==> config.mk <==
export PLATFORM = ihp-sg13g2
export DESIGN_NAME = countdown_timer
export DESIGN_NICKNAME = d
export VERILOG_FILES = /design/src/rtl/traffic_pkg.sv /design/src/rtl/tick_prescaler.sv /design/src/rtl/countdown_timer.sv
export SDC_FILE = /design/constraint.sdc
export NUM_CORES = 1
export LEC_CHECK = 0
export CORE_ASPECT_RATIO = 1.75
export CORE_MARGIN = 35
export CORE_UTILIZATION = 41
export CTS_CLUSTER_SIZE = 7
export DETAILED_ROUTE_END_ITERATION = 8
export DONT_BUFFER_PORTS = 1
export SYNTH_ARGS = -nofsm -noshare
export SYNTH_HDL_FRONTEND = slang
export SYNTH_HIERARCHICAL = 1
export SYNTH_SLANG_ARGS = --single-unit
export TNS_END_PERCENT = 30
==> constraint.sdc <==
create_clock -name clk -period 2.06 [get_ports clk]
set_clock_uncertainty 0.05 [all_clocks]
set_input_delay 0.206 -clock clk [delete_from_list [all_inputs] [get_ports clk]]
set_output_delay 0.206 -clock clk [all_outputs]
set_load 0.01 [all_outputs]
==> src/rtl/traffic_pkg.sv <==
// Shared types and defaults for the countdown timer slice.
package traffic_pkg;

  typedef enum logic [1:0] {
    IDLE  = 2'd0,
    RUN   = 2'd1,
    PAUSE = 2'd2
  } state_t;

  localparam int COUNT_MAX_DEFAULT = 10;

endpackage

==> src/rtl/tick_prescaler.sv <==
// Free-running cycle divider; emits a one-cycle tick on the wrap from TICK_CYCLES-1 to 0.
module tick_prescaler #(
  parameter int TICK_CYCLES = 50000000
) (
  input  logic clk,
  input  logic rst_n,
  input  logic clear,
  input  logic enable,
  output logic tick
);

  localparam int W = (TICK_CYCLES > 1) ? $clog2(TICK_CYCLES) : 1;
  localparam logic [W-1:0] LAST = W'(TICK_CYCLES - 1);

  logic [W-1:0] count;

  always_ff @(posedge clk or negedge rst_n) begin
    if (!rst_n) begin
      count <= '0;
    end else if (clear) begin
      count <= '0;
    end else if (enable) begin
      if (count == LAST) begin
        count <= '0;
      end else begin
        count <= count + 1'b1;
      end
    end
  end

  assign tick = enable && (count == LAST);

endmodule

==> src/rtl/countdown_timer.sv <==
// Seconds countdown with start/pause/abort control; counter, running and expired are registered.
module countdown_timer
  import traffic_pkg::*;
#(
  parameter int TICK_CYCLES = 50000000,
  parameter int COUNT_MAX   = COUNT_MAX_DEFAULT
) (
  input  logic       clk,
  input  logic       rst_n,
  input  logic       start,
  input  logic [3:0] load_val,
  input  logic       pause,
  input  logic       abort,
  output logic [3:0] counter,
  output logic       running,
  output logic       expired
);

  state_t     state;
  state_t     state_next;
  logic [3:0] counter_next;
  logic       expired_next;
  logic       running_next;
  logic       load_ok;
  logic [3:0] load_clamped;
  logic       tick;
  logic       enable;
  logic       clear;

  assign load_ok      = start && (load_val != 4'd0);
  assign load_clamped = (32'(load_val) > 32'(COUNT_MAX)) ? 4'(COUNT_MAX) : load_val;

  // Any start (even an ignored zero load) or a pause pre-empts the prescaler for that cycle.
  assign enable = (state == RUN) && !abort && !start && !pause;
  assign clear  = abort || load_ok;

  tick_prescaler #(
    .TICK_CYCLES(TICK_CYCLES)
  ) u_prescaler (
    .clk   (clk),
    .rst_n (rst_n),
    .clear (clear),
    .enable(enable),
    .tick  (tick)
  );

  always_ff @(posedge clk or negedge rst_n) begin
    if (!rst_n) begin
      state <= IDLE;
    end else begin
      state <= state_next;
    end
  end

  always_comb begin
    state_next   = state;
    counter_next = counter;
    expired_next = 1'b0;
    if (abort) begin
      state_next   = IDLE;
      counter_next = 4'd0;
    end else if (load_ok) begin
      state_next   = RUN;
      counter_next = load_clamped;
    end else if (!start) begin
      case (state)
        RUN: begin
          if (pause) begin
            state_next = PAUSE;
          end else if (tick) begin
            if (counter > 4'd1) begin
              counter_next = counter - 4'd1;
            end else begin
              counter_next = 4'd0;
              expired_next = 1'b1;
              state_next   = IDLE;
            end
          end
        end
        PAUSE: begin
          if (!pause) begin
            state_next = RUN;
          end
        end
        default: begin
          state_next   = IDLE;
          counter_next = 4'd0;
        end
      endcase
    end
  end

  always_comb begin
    running_next = (state_next != IDLE);
  end

  always_ff @(posedge clk or negedge rst_n) begin
    if (!rst_n) begin
      counter <= 4'd0;
      running <= 1'b0;
      expired <= 1'b0;
    end else begin
      counter <= counter_next;
      running <= running_next;
      expired <= expired_next;
    end
  end

endmodule

==> impl_metrics.py, run 1 <==
metrics = {
    "pwr": {
        "comb_power_share_pct": 3.5,
        "power_switching_share_pct": 15.4,
        "irDropWorstVdd_mv": 3.21,
        "power.total_mw": 1.30,
        "intPower_mw": 1.10,
        "seq_power_share_pct": 71.1,
        "clock_power_share_pct": 25.4,
        "power_switching_mw": 0.200,
        "powerDensity_nw_per_um2": 348,
        "static-leakage-power_nw": 305,
    },
    "clocking": {
        "htree_num_levels": 3,
        "tritoncts.num_buffers": 9,
        "clk_pin_slew_worst_paths_ps": 40,
        "cts_repair_resize_count": 0,
        "root_buffer": "sg13g2_buf_4",
        "tritoncts": "done",
        "cts_num_sinks": 34,
        "cts.repair_timing.setup_buffer_count": 0,
        "clock_path_buffers": 2,
        "insertion_delay_ps": 220,
    },
    "sta": {
        "timing.final.crit_share_pct": 92.2,
        "tightest_slew_ps": 351,
        "final-max-slew-violation-count": 0,
        "totalNegativeSetupSlack_ps": 0,
        "relSlewSlack_pct": 86.0,
        "timing.fmax_mhz": 527,
        "grt_setup_unrepaired": "no",
        "final_critical_path_time_including_i_o_delays_and_setup_ps": 1900,
        "finalHoldViolations": 0,
        "setup_violations": 0,
        "drv_fanout": 0,
    },
    "synthesis": {
        "synth_area_leaders": "sg13g2_dfrbpq_1 (46%), sg13g2_nor2_1 (6.3%), sg13g2_xor2_1 (4.8%)",
        "synth_fp_nets": 238,
        "synth.yosys.warnings": 4,
        "synth_cells": 229,
        "seq_area_frac_synth_pct": 46.3,
        "post_synth_most_frequent_cells": "sg13g2_dfrbpq_1 (34), sg13g2_nor2_1 (31), sg13g2_nand3_1 (17), sg13g2_inv_1 (15)",
        "yosysTopAreaCell": "sg13g2_dfrbpq_1",
        "synth-seq-cells": 34,
        "avgSynthCellArea_um2": 15.7,
        "yosysMostFrequentCell": "sg13g2_dfrbpq_1",
        "ys_dominant_reg_cell": "sg13g2_dfrbpq_1",
        "yosys.cell_types.count": 33,
        "yosysTopAreaCellShare_pct": 46.3,
        "mappedNetlistArea_um2": 3600,
    },
    "grt": {
        "grt_util_all_layers_pct": 3.50,
        "grt_first_pass_wirelength_um": 10500,
        "grt_start_max_net_pins": 35,
        "antenna_found_initial": 0,
        "globalRouteOverflowTotal": 0,
        "first_global_vias": 1643,
    },
    "critical_path": {
        "worstSetupPathType": "reg2reg",
        "worst_r2r_endpoint": "u_prescaler/count[21]",
        "cp_max_fo": 8,
        "cp.required_ps": 2100,
        "crit_path_start": "state[1]",
        "setup.worst_path.start_class": "register",
        "setup_slack_on_the_worst_flop_to_flop_path_ps": 160,
        "r2r_depth": 9,
        "cp.arrival_ps": 1940,
        "r2r_start": "state[1]",
        "endpoint_kind_of_the_worst_setup_timing_path": "register",
    },
    "routing": {
        "detail_route.wl_per_cell_um": 26.4,
        "antenna_violating_nets_post_route": 0,
        "finalWirelength_um": 6490,
        "post_drt_via_cell_ratio": 6.87,
        "detail_route.iter0.violations": 97,
        "detail_route.first_pass.iterations": 4,
        "vias": 1690,
        "drcViolationCount": 0,
    },
    "place": {
        "hpwl_um": 4870,
        "routability_congestion_estimate": 0.499,
        "place_inst": 230,
        "portBuffers": 0,
    },
    "die": {
        "initial_cell_density_of_the_core_pct": 42.1,
        "dieArea_um2": 27300,
        "floorplan.tapcells": 0,
        "placement_rows": 32,
        "fp.dieW_um": 141,
        "die_h_um": 194,
        "core_area_um2": 8530,
        "floorplan.io_pins": 15,
    },
    "final_layout": {
        "areaGrowthSynthToFinish_pct": 3.94,
        "final_cells": 246,
        "final_nets": 251,
        "share_of_post_route_cells_with_drive_strength_above_1_pct": 5.28,
        "total_inserted_antenna_cells": 0,
        "layout.filler_cells": 546,
    },
    "status": {
        "status": "completed",
    },
    "job": {
        "max-cap-violations": 0,
    },
    "min_path": {
        "hold_path_class": "in2async",
    },
}
-- repair_timing --
| item | CTS | global route |
|---|---|---|
| hold buffers | 1 | 0 |
| endpoints found under the hold margin | 1 | 0 |
| setup endpoints to repair | 0 | 0 |
-- worst max-delay path by stage --
stage | to | slack (ps) | cells past startpoint
after floorplan | counter[0] | 270 | 11
final | u_prescaler/count[21] | 160 | 9
after CTS | u_prescaler/count[21] | 170 | 9
after global placement | u_prescaler/count[21] | 190 | 9
after global routing | u_prescaler/count[21] | 10 | 9
after detailed placement | u_prescaler/count[21] | 210 | 9
-- layer usage --
| metal | GRT usage, % | wire, um | part of all wire [%] | vias up |
|---|---|---|---|---|
| Metal1 | - | - | - | 862 |
| Metal2 | 9.45 | 3610 | 56 | 767 |
| Metal3 | 4.81 | 2560 | 39 | 61 |
| Metal4 | 0.317 | 324 | 5.0 | 0 |
| Metal5 | 0 | 0 | 0 | - |
-- cell families (layout without fill, tap and decap cells) --
group           count (synthesis)  count (layout)  share of synthesized area [%]
flops                          34              34                           46.3
compound gates                 27              27                           8.32
simple gates                  126             126                           32.6
mux                             1               1                          0.505
buf+inv                        24              41                           5.35
xor+xnor                       17              17                           6.86
-- power groups by stage --
stage	logic [mW]	registers, mW	clock network, mW
4_1_cts	0.0455	0.925	0.344
6_report	0.0457	0.925	0.330
3_5_place_dp	0.0439	0.936	0
5_1_grt	0.0510	0.926	0.370
2_1_floorplan	0.0368	0.931	0
3_3_place_gp	0.0447	0.935	0
-- state kept, by name, indices dropped and copies added (netlist names) --
name               cells
running                1
state                  2
expired                1
counter                4
u_prescaler/count     26
-- through the flow --
step / hold WS (ps) / util, % / setup slack, ps / instance area, um^2
after floorplan: 219 / - / 272 / 3600
after global placement: 234 / 41.7 / 190 / 3560
after detailed placement: 234 / 41.7 / 214 / 3560
after CTS: 29.2 / 43.8 / 175 / 3740
after global routing: 13.3 / 43.8 / 13.9 / 3740
final: 32.8 / 43.8 / 161 / 3740
-- critical path, stage by stage, from the launching register on --
cell and delay (ps):
sg13g2_dfrbpq_1 210, sg13g2_nand2b_2 180, sg13g2_nor3_1 170, sg13g2_buf_1 140, sg13g2_buf_1 180, sg13g2_inv_1 80
sg13g2_nor2_1 250, sg13g2_buf_1 230, sg13g2_nand4_1 140, sg13g2_a22oi_1 120
-- cells in the final DEF (no fill, tap or decap), types with 2 or more instances in the layout --
cell / Yosys / routed
sg13g2_and4_1: 4 / 4
sg13g2_nor2_1: 31 / 31
sg13g2_nand2b_1: 3 / 3
sg13g2_nor4_1: 4 / 4
sg13g2_nand4_1: 14 / 14
sg13g2_nor3_1: 10 / 10
sg13g2_or4_1: 3 / 3
sg13g2_buf_1: 3 / 10
sg13g2_xnor2_1: 5 / 5
sg13g2_or2_1: 3 / 3
sg13g2_a221oi_1: 4 / 4
sg13g2_nand3b_1: 4 / 4
sg13g2_inv_1: 15 / 21
sg13g2_dfrbpq_1: 34 / 34
sg13g2_a21o_1: 4 / 4
sg13g2_nand3_1: 17 / 17
sg13g2_xor2_1: 12 / 12
sg13g2_nand2_1: 14 / 14
sg13g2_a21oi_1: 2 / 2
sg13g2_a22oi_1: 7 / 7
sg13g2_and2_1: 8 / 8
sg13g2_buf_4: 1 / 9
sg13g2_o21ai_1: 9 / 9
sg13g2_nor2b_1: 6 / 6
-- area by class of cell --
cell class,count,area [um^2],share of cell area (%)
repair buffers,11,88.9,2.38
flip-flops and latches,34,1670,44.6
clock inverters,6,32.7,0.874
clock buffers,9,131,3.50
multi-input cells,171,1740,46.5
inverters,15,81.6,2.18
(Power assumes the default switching activity.)
==> run 2: changes to the inputs <==
--- a/config.mk
+++ b/config.mk
@@ -5,12 +5,13 @@
 export SDC_FILE = /design/constraint.sdc
 export NUM_CORES = 1
 export LEC_CHECK = 0
-export CORE_ASPECT_RATIO = 1.75
+export CORE_ASPECT_RATIO = 1.2
 export CORE_MARGIN = 35
 export CORE_UTILIZATION = 41
 export CTS_CLUSTER_SIZE = 7
 export DETAILED_ROUTE_END_ITERATION = 8
 export DONT_BUFFER_PORTS = 1
+export PLACE_DENSITY = 0.6
 export SYNTH_ARGS = -nofsm -noshare
 export SYNTH_HDL_FRONTEND = slang
 export SYNTH_HIERARCHICAL = 1
==> run 2 against run 1 <==
  * Combinational power fell by 2%
  * Non-clock buffer count did not move
  * Die area fell by 1.7%
  * Via count fell by 4.0%
  * Final area did not move
  * Sequential cell count did not move
  * Hold slack got worse by 5.8 ps
  * Sequential power barely moved
  * Critical path type unchanged
==> impl_metrics.py, run 2 (synthesis results as in run 1) <==
metrics = {
    "routing": {
        "detail_route.first_pass.iterations": 4,
        "detailroute.wirelength.metal3_um": 2540,
        "wl_metal2_um": 3520,
        "finalWirelength_um": 6070,
        "drcViolationCount": 0,
        "detail_route.iter0.violations": 82,
        "detail_route.wl_per_cell_um": 24.7,
        "vias": 1622,
        "antenna_violating_nets_post_route": 0,
        "dr_wl_metal4_um": 11,
        "post_drt_via_cell_ratio": 6.59,
    },
    "final_layout": {
        "areaGrowthSynthToFinish_pct": 3.94,
        "layout.cells.most_common_list": "sg13g2_dfrbpq_1 (34), sg13g2_nor2_1 (31), sg13g2_inv_1 (21)",
        "top_regs": "u_prescaler/count: 26 flops, counter: 4 flops, state: 2 flops",
        "final_nets": 251,
        "largest_reg_flops": 26,
        "share_of_post_route_cells_with_drive_strength_above_1_pct": 5.28,
        "register_bank_with_the_most_flops": "u_prescaler/count",
        "layout.core_utilization_pct": 44.5,
        "most_common_library_cell_in_the_layout_ignoring_fill_and_taps": "sg13g2_dfrbpq_1",
        "final_area_um2": 3740,
        "total_inserted_antenna_cells": 0,
    },
    "grt": {
        "antenna_found_initial": 0,
        "first_global_vias": 1603,
        "grt_first_pass_wirelength_um": 9830,
        "grt_start_max_net_pins": 35,
        "grt_util_all_layers_pct": 3.27,
        "globalRouteOverflowTotal": 0,
    },
    "pwr": {
        "powerDensity_nw_per_um2": 348,
        "static-leakage-power_nw": 299,
        "irDropWorstVdd_mv": 1.92,
    },
    "place": {
        "portBuffers": 0,
        "routability_congestion_estimate": 0.476,
        "dpl_cell_area_um2": 3560,
        "dp_slack_ps": 276,
        "hpwl_um": 4430,
    },
    "clocking": {
        "htree_num_levels": 3,
        "cts.repair_timing.setup_buffer_count": 0,
        "tritoncts": "done",
        "clk_pin_slew_worst_paths_ps": 40,
        "tritoncts.num_buffers": 9,
        "root_buffer": "sg13g2_buf_4",
        "clock_path_buffers": 2,
        "cts_num_sinks": 34,
        "insertion_delay_ps": 230,
    },
    "critical_path": {
        "cp_common_cell": "sg13g2_buf_1",
        "setup.worst_path.start_class": "register",
        "cp.required_ps": 2110,
        "crit_path_start": "state[1]",
        "cp_top_family": "simple AND/OR/NAND/NOR gates",
        "r2r_start": "state[1]",
        "worstSetupPathType": "reg2reg",
        "worst_r2r_endpoint": "u_prescaler/count[21]",
        "endpoint_kind_of_the_worst_setup_timing_path": "register",
        "timing.critical_path.depth": 9,
        "cpMaxStageDelayCell": "sg13g2_nor2_1",
        "cp.buffers_inverters": 4,
        "cp-endpoint": "u_prescaler/count[21]",
        "worst_path_cell_chain": "nand2b_2 -> nor3_1 -> buf_1 -> buf_1 -> inv_1 -> nor2_1 -> buf_1 -> nand4_1 -> a22oi_1",
        "setup_slack_on_the_worst_flop_to_flop_path_ps": 240,
        "cp.arrival_ps": 1870,
        "cp_max_fo": 8,
        "max_stage_delay_ps": 220,
        "r2r_depth": 9,
    },
    "job": {
        "max-cap-violations": 0,
    },
    "die": {
        "placement_rows": 26,
        "die_h_um": 173,
        "initial_cell_density_of_the_core_pct": 42.8,
        "fp.dieW_um": 155,
        "floorplan.io_pins": 15,
        "dieArea_um2": 26800,
        "core_area_um2": 8400,
        "floorplan.tapcells": 0,
    },
    "sta": {
        "timing.final.ws_setup_ps": 238,
        "setup_violations": 0,
        "grt_setup_unrepaired": "no",
        "tightest_slew_ps": 339,
        "timing.fmax_mhz": 549,
        "relSlewSlack_pct": 86.5,
        "drv_fanout": 0,
        "final-max-slew-violation-count": 0,
        "totalNegativeSetupSlack_ps": 0,
        "finalHoldViolations": 0,
        "timing.final.crit_share_pct": 88.4,
        "final_critical_path_time_including_i_o_delays_and_setup_ps": 1820,
    },
    "status": {
        "status": "completed",
    },
    "min_path": {
        "hold_path_class": "in2async",
    },
}
==> run 2: routing by layer <==
metal / GRT usage (%) / up-vias / part of all wire (%)
Metal1: - / 864 / -
Metal3: 5.03 / 4 / 42
Metal2: 8.43 / 754 / 58
Metal5: 0 / - / 0
Metal4: 0 / 0 / 0.18
==> run 2: worst min-delay path by stage <==
stage / startpoint / end / slack (ps) / cells after the start
after floorplan: abort / state[0] / 220 / 1
after global placement: abort / state[0] / 230 / 1
after detailed placement: abort / state[0] / 230 / 1
after CTS: pause / state[0] / 30 / 1
after global routing: rst_n / counter[3] / 10 / 0
final: rst_n / counter[3] / 30 / 0
==> run 2: repair_timing <==
action                                 4_1_cts  5_1_grt
resized for setup                            0        0
endpoints found under the hold margin        1        0
hold buffers                                 1        0
==> run 2: where the power goes <==
group	internal (mW)	total, mW	switching (mW)
clock network	0.168	0.330	0.161
logic	0.0191	0.0446	0.0255
registers	0.912	0.925	0.0129
total	1.10	1.30	0.200
==> run 2: area by class of cell <==
class	instances	area (um^2)
Clock buffer	9	131
Clock inverter	6	32.7
Fill cell	525	4660
Inverter	15	81.6
Multi-Input combinational cell	171	1740
Sequential cell	34	1670
Timing Repair Buffer	11	88.9
==> run 2: stage by stage <==
| stage | hold WS [ps] | std cells | power [mW] |
|---|---|---|---|
| finish | 27.0 | 246 | 1.30 |
| global placement | 229 | 230 | 0.979 |
| detailed placement | 234 | 230 | 0.979 |
| global route | 11.2 | 246 | 1.35 |
| floorplan | 219 | 229 | 0.968 |
| CTS | 28.3 | 246 | 1.31 |
==> run 2: worst register-to-register path: cells and delay by family (launching register included) <==
family | cells | stage delay [ps]
buffers and inverters | 4 | 640
AO/OA/AOI/OAI | 1 | 100
flip-flops | 1 | 210
AND/OR/NAND/NOR | 4 | 700
==> run 3: changes to the inputs <==
--- a/config.mk
+++ b/config.mk
@@ -12,8 +12,8 @@
 export DETAILED_ROUTE_END_ITERATION = 8
 export DONT_BUFFER_PORTS = 1
 export PLACE_DENSITY = 0.6
+export SKIP_LAST_GASP = 1
 export SYNTH_ARGS = -nofsm -noshare
 export SYNTH_HDL_FRONTEND = slang
-export SYNTH_HIERARCHICAL = 1
 export SYNTH_SLANG_ARGS = --single-unit
 export TNS_END_PERCENT = 30
==> run 3 against run 2 <==
  * Count of clock-buffer cells in the layout did not move
  * First-iteration DRC count rose by 29%
  * Register-to-register slack improved by 300 ps
  * Final cell count fell by 7.3%
  * Combinational power fell by 3%
  * Maximum frequency rose by 20%
  * Die area fell by 0.76%
  * Area after synthesis fell by 1.3%
  * Power fell by 1.4%
  * Sequential power fell by 2%
  * Critical path type unchanged
  * Critical endpoint is now u_prescaler.count[23]
==> impl_metrics.py, run 3 <==
metrics = {
    "status": {
        "status": "completed",
    },
    "final_layout": {
        "final_cells": 228,
        "areaGrowthSynthToFinish_pct": 3.17,
        "final_nets": 233,
        "most_common_library_cell_in_the_layout_ignoring_fill_and_taps": "sg13g2_dfrbpq_1",
        "final_area_um2": 3660,
        "largest_reg_flops": 26,
        "share_of_post_route_cells_with_drive_strength_above_1_pct": 6.14,
        "register_bank_with_the_most_flops": "u_prescaler.count",
        "total_inserted_antenna_cells": 0,
        "layout.core_utilization_pct": 44.1,
        "layout.cells.most_common_list": "sg13g2_dfrbpq_1 (34), sg13g2_nor2_1 (31), sg13g2_nand2_1 (15)",
        "top_regs": "u_prescaler.count: 26 flops, counter: 4 flops, state: 2 flops",
    },
    "clocking": {
        "cts_num_sinks": 34,
        "clk_pin_slew_worst_paths_ps": 40,
        "root_buffer": "sg13g2_buf_4",
        "insertion_delay_ps": 220,
        "cts.repair_timing.setup_buffer_count": 0,
        "post_cts_hold_buffer_count": 0,
        "tritoncts": "done",
        "tritoncts.num_buffers": 9,
        "htree_num_levels": 3,
        "cts_repair_resize_count": 0,
        "clock_path_buffers": 2,
    },
    "critical_path": {
        "cp_common_cell": "sg13g2_or4_1",
        "cpMaxStageDelayCell": "sg13g2_nand4_1",
        "max_stage_delay_ps": 250,
        "setup.worst_path.start_class": "register",
        "cp_top_family": "simple AND/OR/NAND/NOR gates",
        "setup_slack_on_the_worst_flop_to_flop_path_ps": 540,
        "cp.buffers_inverters": 1,
        "worst_r2r_endpoint": "u_prescaler.count[23]",
        "r2r_depth": 6,
        "cp.required_ps": 2110,
        "cp.arrival_ps": 1570,
        "r2r_start": "u_prescaler.count[0]",
        "worst_path_cell_chain": "and3_1 -> nand4_1 -> buf_1 -> or4_1 -> or4_1 -> nand3_1",
        "cp_max_fo": 8,
        "worstSetupPathType": "reg2reg",
        "endpoint_kind_of_the_worst_setup_timing_path": "register",
    },
    "synthesis": {
        "avgSynthCellArea_um2": 16.5,
        "seq_area_frac_synth_pct": 46.9,
        "ys_dominant_reg_cell": "sg13g2_dfrbpq_1",
        "yosys.cell_types.count": 33,
        "synth_area_leaders": "sg13g2_dfrbpq_1 (47%), sg13g2_nor2_1 (6.3%), sg13g2_xnor2_1 (4.9%)",
        "synth_fp_nets": 224,
        "yosysMostFrequentCell": "sg13g2_dfrbpq_1",
        "yosysTopAreaCellShare_pct": 46.9,
        "synth-seq-cells": 34,
        "synth_cells": 215,
        "mappedNetlistArea_um2": 3550,
        "synth.yosys.warnings": 1,
        "post_synth_most_frequent_cells": "sg13g2_dfrbpq_1 (34), sg13g2_nor2_1 (31), sg13g2_nand2_1 (15), sg13g2_nand4_1 (12), sg13g2_xnor2_1 (12)",
        "yosysTopAreaCell": "sg13g2_dfrbpq_1",
    },
    "sta": {
        "grt_setup_unrepaired": "no",
        "finalHoldViolations": 0,
        "tightest_slew_ps": 390,
        "drv_fanout": 0,
        "final_critical_path_time_including_i_o_delays_and_setup_ps": 1520,
        "timing.final.crit_share_pct": 73.8,
        "totalNegativeSetupSlack_ps": 0,
        "relSlewSlack_pct": 84.4,
        "timing.final.ws_setup_ps": 541,
        "setup_violations": 0,
        "final-max-slew-violation-count": 0,
        "final.hold.worst_slack_ps": 32.8,
        "timing.fmax_mhz": 658,
    },
    "place": {
        "hpwl_um": 4320,
        "place_inst": 212,
        "portBuffers": 0,
        "routability_congestion_estimate": 0.460,
        "dpl_cell_area_um2": 3480,
        "dp_slack_ps": 578,
    },
    "grt": {
        "antenna_found_initial": 0,
        "grt_first_pass_wirelength_um": 9790,
        "globalRouteOverflowTotal": 0,
        "first_global_vias": 1585,
        "grt_start_max_net_pins": 35,
        "grt_util_all_layers_pct": 3.26,
    },
    "die": {
        "initial_cell_density_of_the_core_pct": 42.7,
        "fp.dieW_um": 155,
        "floorplan.tapcells": 0,
        "floorplan.io_pins": 15,
        "die_h_um": 172,
        "placement_rows": 26,
        "core_area_um2": 8300,
        "dieArea_um2": 26600,
    },
    "pwr": {
        "irDropWorstVdd_mv": 2.54,
        "seq_power_share_pct": 71.0,
        "power.total_mw": 1.28,
        "powerDensity_nw_per_um2": 350,
        "intPower_mw": 1.09,
        "static-leakage-power_nw": 300,
        "clock_power_share_pct": 25.7,
        "power_switching_mw": 0.193,
        "comb_power_share_pct": 3.4,
        "power_switching_share_pct": 15.0,
    },
    "routing": {
        "detail_route.wl_per_cell_um": 26.3,
        "detail_route.iter0.violations": 106,
        "detail_route.first_pass.iterations": 4,
        "antenna_violating_nets_post_route": 0,
        "vias": 1517,
        "post_drt_via_cell_ratio": 6.65,
        "drcViolationCount": 0,
        "finalWirelength_um": 6000,
    },
    "min_path": {
        "hold_path_class": "in2async",
    },
    "job": {
        "max-cap-violations": 0,
    },
}
## run 3: cell count changes in the layout (fill, tap and decap cells not counted), sizes merged, moves of 4 or more
cell,delta
and2,-4
nand3,-6
nor4,+5
inv,-9
xnor2,+7
a22oi,-4
## run 3: how the worst max path moves through the flow
stage                          from  slack, ps                     to  depth (start not counted)
6_report       u_prescaler.count[0]        540  u_prescaler.count[23]                          6
5_1_grt        u_prescaler.count[0]        450  u_prescaler.count[25]                          6
4_1_cts        u_prescaler.count[0]        550  u_prescaler.count[23]                          6
3_5_place_dp   u_prescaler.count[0]        580  u_prescaler.count[23]                          6
3_3_place_gp            load_val[1]        630  u_prescaler.count[17]                          6
2_1_floorplan  u_prescaler.count[0]        830  u_prescaler.count[23]                          7
## run 3: cell type report
cell class	count	area [um^2]
fillers	509	4640
repair buffers	8	67.1
clock buffers	9	131
clock inverters	6	32.7
multi-input cells	165	1730
flip-flops and latches	34	1670
inverters	6	32.7
## run 3: logic make-up after synthesis
| kind of cell | synth area share (%) |
|---|---|
| muxes | 1.53 |
| and+or+nand+nor | 32.6 |
| buffers and inverters | 4.24 |
| DFF | 46.9 |
| xor gates and xnor gates | 9.00 |
| AOI/OAI and AO/OA | 5.67 |
## run 3: metal layers
metal,up-vias,routed length [um],GRT usage [%]
Metal5,-,0,0
Metal4,0,118,0.0675
Metal3,16,2390,4.70
Metal2,696,3490,8.74
Metal1,805,-,-
## run 3: power groups by stage
| stage | Sequential (mW) | Combinational [mW] | Clock [mW] |
|---|---|---|---|
| after global placement | 0.920 | 0.0423 | 0 |
| after detailed placement | 0.920 | 0.0426 | 0 |
| final | 0.909 | 0.0431 | 0.329 |
| after floorplan | 0.918 | 0.0385 | 0 |
| after CTS | 0.909 | 0.0429 | 0.342 |
| after global routing | 0.909 | 0.0488 | 0.368 |
